===== src/rtl/factorial_accel_if.sv =====
// Register-bus connection between a host and the factorial accelerator.
// A transfer occurs on every rising clk edge where s_sel is high; there is no
// wait state, and during a read (s_wr=0) s_dout is valid combinationally.
interface factorial_accel_if #(parameter int DW = 64);
  logic          s_sel;
  logic          s_wr;
  logic [15:0]   s_addr;
  logic [DW-1:0] s_din;
  logic [DW-1:0] s_dout;

  modport master (output s_sel, s_wr, s_addr, s_din, input s_dout);
  modport slave  (input s_sel, s_wr, s_addr, s_din, output s_dout);
endinterface


===== src/rtl/factorial_accel.sv =====
// Memory-mapped factorial accelerator: OPERAND! computed by repeated radix-2
// shift-add multiplies into a 2*DW-bit result, with overflow detection.
module factorial_accel #(
  parameter int         DW        = 64,
  parameter logic [7:0] BASE_ADDR = 8'h70
) (
  input  logic             clk,
  input  logic             reset_n,
  factorial_accel_if.slave bus,
  output logic             interrupt,
  output logic [2:0]       fsm_state
);
  typedef enum logic [2:0] {
    IDLE = 3'd0,
    LOAD = 3'd1,
    MUL  = 3'd2,
    STEP = 3'd3,
    DONE = 3'd4
  } state_t;

  localparam int CW = (DW > 1) ? $clog2(DW) : 1;

  state_t          state;
  logic            done, busy, ovf, intr_en;
  logic [DW-1:0]   operand, res_h, res_l, cycles, k, mplier;
  logic [3*DW-1:0] mcand, prod;
  logic [CW-1:0]   bit_cnt;

  logic       hit, wr_en, start_req, clear_req, op_wr, ien_wr, can_start;
  logic [4:0] idx;
  logic       unused_bits;

  assign hit       = bus.s_addr[15:8] == BASE_ADDR;
  assign idx       = bus.s_addr[7:3];
  assign wr_en     = bus.s_sel & bus.s_wr & hit;
  assign start_req = wr_en && (idx == 5'd0) && bus.s_din[0];
  assign clear_req = wr_en && (idx == 5'd1) && bus.s_din[0];
  assign ien_wr    = wr_en && (idx == 5'd3);
  assign op_wr     = wr_en && (idx == 5'd4);
  assign can_start = (state == IDLE) || (state == DONE);
  assign unused_bits = ^bus.s_addr[2:0];

  assign interrupt = done & intr_en;
  assign fsm_state = state;

  always_comb begin
    bus.s_dout = '0;
    if (bus.s_sel && !bus.s_wr && hit) begin
      case (idx)
        5'd2:    bus.s_dout = DW'({ovf, busy, done});
        5'd3:    bus.s_dout = DW'(intr_en);
        5'd4:    bus.s_dout = operand;
        5'd5:    bus.s_dout = res_h;
        5'd6:    bus.s_dout = res_l;
        5'd7:    bus.s_dout = cycles;
        default: bus.s_dout = '0;
      endcase
    end
  end

  always_ff @(posedge clk or negedge reset_n) begin
    if (!reset_n) begin
      state   <= IDLE;
      done    <= 1'b0;
      busy    <= 1'b0;
      ovf     <= 1'b0;
      intr_en <= 1'b0;
      operand <= '0;
      res_h   <= '0;
      res_l   <= DW'(1);
      cycles  <= '0;
      k       <= '0;
      mplier  <= '0;
      mcand   <= '0;
      prod    <= '0;
      bit_cnt <= '0;
    end else begin
      if (ien_wr) intr_en <= bus.s_din[0];
      if (op_wr && can_start) operand <= bus.s_din;

      // CLEAR outranks everything, including a START in the same cycle.
      if (clear_req) begin
        state  <= IDLE;
        done   <= 1'b0;
        busy   <= 1'b0;
        ovf    <= 1'b0;
        res_h  <= '0;
        res_l  <= DW'(1);
        cycles <= '0;
      end else begin
        case (state)
          IDLE, DONE: begin
            if (start_req) begin
              state <= LOAD;
              busy  <= 1'b1;
              done  <= 1'b0;
              ovf   <= 1'b0;
            end
          end
          LOAD: begin
            cycles <= DW'(1);
            k      <= DW'(2);
            if (operand < DW'(2)) begin
              res_h <= '0;
              res_l <= DW'(1);
              done  <= 1'b1;
              busy  <= 1'b0;
              state <= DONE;
            end else begin
              mcand   <= (3*DW)'(1);
              mplier  <= DW'(2);
              prod    <= '0;
              bit_cnt <= '0;
              state   <= MUL;
            end
          end
          MUL: begin
            // One multiplier bit per cycle; mcand carries acc shifted to the bit's weight.
            cycles  <= cycles + 1'b1;
            if (mplier[0]) prod <= prod + mcand;
            mcand   <= mcand << 1;
            mplier  <= mplier >> 1;
            bit_cnt <= bit_cnt + 1'b1;
            if (bit_cnt == CW'(DW-1)) state <= STEP;
          end
          STEP: begin
            cycles <= cycles + 1'b1;
            if (|prod[3*DW-1:2*DW]) begin
              ovf   <= 1'b1;
              res_h <= prod[2*DW-1:DW];
              res_l <= prod[DW-1:0];
              done  <= 1'b1;
              busy  <= 1'b0;
              state <= DONE;
            end else if (k == operand) begin
              res_h <= prod[2*DW-1:DW];
              res_l <= prod[DW-1:0];
              done  <= 1'b1;
              busy  <= 1'b0;
              state <= DONE;
            end else begin
              k       <= k + 1'b1;
              mplier  <= k + 1'b1;
              mcand   <= {{DW{1'b0}}, prod[2*DW-1:0]};
              prod    <= '0;
              bit_cnt <= '0;
              state   <= MUL;
            end
          end
          default: state <= IDLE;
        endcase
      end
    end
  end
endmodule

===== src/flat_wrapper.sv =====
// flat-port wrapper written by rule: the top's interface ports become plain ports
module factorial_accel_flat 
#(
  parameter int         DW        = 64,
  parameter logic [7:0] BASE_ADDR = 8'h70
)
  (clk, reset_n, interrupt, fsm_state, bus_s_sel, bus_s_wr, bus_s_addr, bus_s_din, bus_s_dout);
  factorial_accel_if #(.DW(DW)) bus_i ();
  input  logic clk;
  input  logic reset_n;
  output logic interrupt;
  output logic [2:0] fsm_state;
  input wire logic [$bits(bus_i.s_sel)-1:0] bus_s_sel;
  input wire logic [$bits(bus_i.s_wr)-1:0] bus_s_wr;
  input wire logic [$bits(bus_i.s_addr)-1:0] bus_s_addr;
  input wire logic [$bits(bus_i.s_din)-1:0] bus_s_din;
  output wire logic [$bits(bus_i.s_dout)-1:0] bus_s_dout;
  assign bus_i.s_sel = bus_s_sel;
  assign bus_i.s_wr = bus_s_wr;
  assign bus_i.s_addr = bus_s_addr;
  assign bus_i.s_din = bus_s_din;
  assign bus_s_dout = bus_i.s_dout;
  factorial_accel #(.DW(DW), .BASE_ADDR(BASE_ADDR)) u_core (.clk(clk), .reset_n(reset_n), .bus(bus_i), .interrupt(interrupt), .fsm_state(fsm_state));
endmodule

===== config.mk =====
export PLATFORM = asap7
export DESIGN_NAME = factorial_accel_flat
export DESIGN_NICKNAME = d
export VERILOG_FILES = /design/src/rtl/factorial_accel_if.sv /design/src/rtl/factorial_accel.sv /design/src/flat_wrapper.sv
export SDC_FILE = /design/constraint.sdc
export NUM_CORES = 2
export LEC_CHECK = 0
export CAP_MARGIN = 20
export CORE_MARGIN = 1
export CORE_UTILIZATION = 40
export CORNER = TC
export CTS_CLUSTER_DIAMETER = 30
export DETAILED_ROUTE_END_ITERATION = 8
export DONT_BUFFER_PORTS = 1
export GPL_TIMING_DRIVEN = 0
export MAX_ROUTING_LAYER = M5
export SETUP_SLACK_MARGIN = 5.0
export SYNTH_ARGS = -nofsm -noshare
export SYNTH_HDL_FRONTEND = slang
export SYNTH_SLANG_ARGS = --single-unit

===== constraint.sdc =====
# times in ps, capacitances in fF
create_clock -name clk -period 970 [get_ports clk]
set_input_delay 48.5 -clock clk [delete_from_list [all_inputs] [get_ports clk]]
set_output_delay 48.5 -clock clk [all_outputs]
set_load 2 [all_outputs]

# --- After elaboration in Yosys (flattened, before gate mapping) ---
# Cells that the tools add are included.
# Widths: inputs -> output; s select.
totals:
  ff_bits: 781
  latch_bits: 0
  mem_bits_rw: 0
  mem_bits_ro: 0
  in_bits: 84
  out_inout_bits: 68
  elab_cells: 129
  mem_count: 0
op_classes:
  n_addsub: 4
  multipliers: 0
  div: 0
  order_cmp: 1
  n_eq_ne: 23
  shifts: 0
  muxes: 54
  bitwise: 4
  n_reduce_logical: 29
ops:
  columns: ["operator", "count"]
  rows:
  - ["$mux 192", 7]
  - ["$pmux 192 s3", 2]
  - ["$mux 64", 13]
  - ["$pmux 64 s2", 4]
  - ["$pmux 64 s6", 1]
  - ["$add 192x192->192", 1]
  - ["$pmux 64 s3", 1]
  - ["$add 64x1->64 const B", 2]
  - ["$eq 64x64->1", 1]
  - ["$lt 64x2->1 const B", 1]
  - ["$reduce_or 64->1", 1]
  - ["$eq 5x3->1 const B", 4]
  - ["$mux 3", 6]
  - ["$mux 6", 3]
  - ["$pmux 6 s3", 1]
  - ["$mux 1", 12]
  - ["$ne 3x1->1 const B", 4]
  - ["$pmux 3 s4", 1]
  - ["$reduce_bool 3->1", 4]
  - ["$eq 5x2->1 const B", 2]
  - ["$logic_and 1x1->1", 9]
  - ["$eq 8x7->1 const B", 1]
  - ["$reduce_and 4->1", 2]
  - ["$add 6x1->6 const B", 1]
  - ["23 further kinds", 31]

# --- Depth between registers and ports, before layout ---
logic_depth:
  depth_word: 7
  depth_mapped: 18
  ltp_nobuf: 15

# --- Worst setup path after synthesis ---
# No wires, ideal clock.
synth_timing:
  kind: "reg-to-reg"
  startpoint: "reg u_core.k[3]"
  endpoint: "reg u_core.mplier[63]"
  setup_time_ps: 19.1
  arrival_time_ps: 683.2
  t_required_ps: 950.9
  path_slack_ps: 267.6
  stages_incl_launch_ff: 16
  path_buffers: 2
  period_less_slack_ps: 702.4
  cell_sequence: "DFFASRHQNx1 > OR5x1 > OR3x1 > BUFx3 > OR4x1 > BUFx3 > OR3x1 > OR4x1 > OR5x1 > OR4x1 > OR4x2 > OR4x1 > OR3x2 > XNOR2x1 > AND3x1 > AO21x1"
synth_via:
  elab_chain_len: 4
synth_rtl:
  columns: ["item", "line_no", "source"]
  rows:
  - ["start: declaration", "factorial_accel.sv:25", "logic [DW-1:0] operand, res_h, res_l, cycles, k, mplier;"]
  - ["start signal: assignment", "factorial_accel.sv:142", "k <= k + 1'b1;"]
  - ["$add 64x1->64", "factorial_accel.sv:143", "mplier <= k + 1'b1;"]
  - ["$mux 64", "factorial_accel.sv:135", "end else if (k == operand) begin"]
  - ["$mux 64", "factorial_accel.sv:128", "if (|prod[3*DW-1:2*DW]) begin"]
  - ["$pmux 64 s3", "factorial_accel.sv:91", "case (state)"]
  - ["end signal: assignment", "factorial_accel.sv:122", "mplier <= mplier >> 1;"]
  - ["end signal: assignment", "factorial_accel.sv:143", null]
  - ["end: declaration", "factorial_accel.sv:25", null]
# Parallel ways exist; a longest one is shown, timed or not. The select of a mux whose other input is x is not followed.
# A chain may end at the register's enable or synchronous reset.

# --- Worst setup path after layout ---
# Same ends and word-level chain as after synthesis.

==> impl_metrics.ini <==
[clock_tree]
htree_levels = 2
cts.sinks = 781
postCtsHoldBufs = 280
clk_pin_slew_ps = 22
post-cts-setup-buffers = 0
cts_tree = done
cts_buffers = 48
cts_buffer_depth = 3
cts_root_buf = BUFx16f
insertion_delay_ps = 107

[critical_path]
critPathCaptureType = flop
start_kind = flop
arrival_ps = 849
reg2reg_to = u_core.mplier[63]
slowest_stage = DFFASRHQNx1
regToRegSetupSlack_ps = 207
required_ps = 1056
r2r_cells = 15
cp_cell_sequence = OR5x1 -> OR3x1 -> BUFx3 -> OR4x1 -> BUFx3 -> OR3x1 -> OR4x1 -> OR5x1 -> OR4x1 -> OR4x2 -> OR4x1 -> OR3x2 -> XNOR2x1 -> AND3x1 -> AO21x1
crit_type = flop to flop
worst-path-max-fanout = 9
reg2reg_from = u_core.k[3]
critPathTopFamily = simple AND/OR/NAND/NOR gates
cpMostUsedCell = OR4x1
worst-path-buf-inv = 2
cpPeakStageDelay_ps = 79

[sta]
fmax_mhz = 1310
setup_tns_ps = 0
rsz0062_at_grt = no
slew_headroom_pct = -31.1
post-route-min-period_ps = 763
fin_skew_ps = 16.1
hold_viol_final = 0
finalCritPeriodShare_pct = 78.7
setup_viol = 0
tightest_slew_ps = 419
final_max_slew_viol_count = 77

[synth]
synthTopCellsByCount = DFFASRHQNx1, AO21x1, BUFx2
yosysMostFrequentCell = DFFASRHQNx1
synth_area_um2 = 901
yosysWarningCount = 1
synthCells = 6677
syn_area_per_cell_um2 = 0.135
ys_ff_latch = 781
synthTopCellsByArea = DFFASRHQNx1, AO21x1, XOR2x2
yosys_most_used_dff = DFFASRHQNx1
synth_top_area_cell = DFFASRHQNx1
ys_seq_area_share_pct = 32.9
ys_types = 45
yosysTopAreaCellShare_pct = 32.9
async_flop_share_pct = 100

[floorplanning]
dieArea_mm2 = 0.00245
pin_count = 152
row_count = 175
start_util_pct = 40.2
die_y_um = 49.5
core_area_mm2 = 0.00224
die_x_um = 49.5

[layout]
antenna_cells = 0
layout.nets = 7880
register_area_um2 = 296
drive_gt1_share_pct = 37.4
fillCellCount = 11200
syn_to_final_growth_pct = 10.9
multi_input_area_um2 = 549
stdcell_count = 8271

[drt]
antenna_left = 0
drc = 0
wl_mm = 30.0
wire_per_inst_um = 3.63
first_iter_violations = 1922
vias = 72900
vias_per_cell = 8.82
first_pass_iters = 6

[power_and_ir_drop]
ir_worst_vdd_uv = 1910
power.leakage_nw = 1000
power.density_mw_per_mm2 = 1760

[global_routing]
track_usage_pct = 18.4
gr-total-overflow = 0
grt_pass1_vias = 61600
grt_max_degree = 239
grt_pass1_wl_mm = 41.4

[place]
numPlacedInstances = 7900
routabilityCongestion = 0.758
place_hpwl_mm = 23.7
io_buffer_count = 0

[worst_hold_path]
hold_depth = 5
min_to = u_core.operand[63]
hp-start = bus_s_din[63]
hold_path_class = input port to flop

[run_status]
status = finished with violations
violations = slew limit

[flow_run]
max_cap_violations = 0
==> kinds of logic (layout without fill, tap and decap cells) <==
group | count (synthesis) | in the layout | share of synthesized area (%)
buf+inv | 871 | 1247 | 6.16
simple gates | 2041 | 2041 | 20.6
flops | 781 | 781 | 32.9
xor+xnor | 493 | 493 | 8.78
fa+ha+maj | 174 | 174 | 2.54
compound gates | 2316 | 2316 | 29.1
other cells | 1 | 781 | 0.00486
==> worst min-delay path, delay by kind of cell <==
| kind | cells | cell delay, ps |
|---|---|---|
| buf+inv | 4 | 68 |
| compound gates | 1 | 19 |
==> layout by cell type, fill, tap and decap left out, types with 14 or more instances in the layout <==
cell type	instances
AO32x1	14
DFFASRHQNx1	781
AND3x1	285
NOR2x1	198
OA211x2	238
XNOR2x2	131
AND5x1	28
OR3x1	182
OR4x1	73
AO21x1	695
NAND3x1	22
AO211x2	21
OAI21x1	433
BUFx2	847
TIEHIx1	781
AND4x1	128
OAI22x1	221
XOR2x2	361
BUFx24	51
NAND2x1	332
OR2x2	258
AOI221x1	21
AND2x2	496
AOI211x1	20
OR5x1	28
AOI21x1	256
INVx1	293
AO221x1	82
OA21x2	277
AO22x1	15
MAJx2	173
==> layout make-up <==
class / instances / share of cell area (%)
Buffer: 578 / 4.27
Clock buffer: 68 / 2.37
Clock inverter: 20 / 0.391
Inverter: 293 / 1.28
Multi-Input combinational cell: 5024 / 55.0
Sequential cell: 781 / 29.6
Tap cell: 438 / 1.28
Tie cell: 781 / 3.42
Timing Repair Buffer: 288 / 2.40
==> sequential cells by signal, indices dropped and copies added (netlist names) <==
register / cells
u_core.prod: 192
u_core.mplier: 64
u_core.done: 1
u_core.cycles: 64
u_core.ovf: 1
u_core.fsm_state: 3
u_core.k: 64
u_core.intr_en: 1
u_core.busy: 1
u_core.res_h: 64
u_core.bit_cnt: 6
u_core.res_l: 64
u_core.mcand: 192
u_core.operand: 64
==> layer usage <==
metal  global-route usage, %  wire length [um]
M2                      32.0             10600
M3                      29.1             14700
M6                         -                 0
M4                      5.15              3820
M5                      2.70               901
M7                         -                 0
==> through the flow <==
step                setup WS (ps)  total power, W  hold slack, ps  instance area [um2]  util [%]
finish                        207         0.00176            12.2                  999      44.6
global route                  193         0.00180            12.2                  999      44.6
CTS                           210         0.00176           0.255                  998      44.6
detailed placement            222        0.000808            56.5                  950      42.4
global placement              226        0.000795            56.2                  948      42.3
floorplan                     268        0.000778            21.8                  935         -
==> how the worst max path moves through the flow <==
| stage | startpoint | endpoint | slack, ps | cells past startpoint |
|---|---|---|---|---|
| after global routing | u_core.k[3] | u_core.mplier[63] | 193 | 15 |
| final | u_core.k[3] | u_core.mplier[63] | 207 | 15 |
| after floorplan | u_core.k[3] | u_core.mplier[63] | 268 | 15 |
| after detailed placement | u_core.k[3] | u_core.mplier[63] | 222 | 15 |
| after global placement | u_core.k[3] | u_core.mplier[63] | 226 | 15 |
| after CTS | u_core.k[3] | u_core.mplier[63] | 210 | 15 |
==> report_power, final <==
part | switching, W | internal [W] | leakage [nW]
registers | 0.00000190 | 0.000697 | 141
logic | 0.0000737 | 0.0000356 | 819
clock network | 0.000395 | 0.000558 | 41.4
total | 0.000470 | 0.00129 | 1000
(Power assumes the default switching activity.)
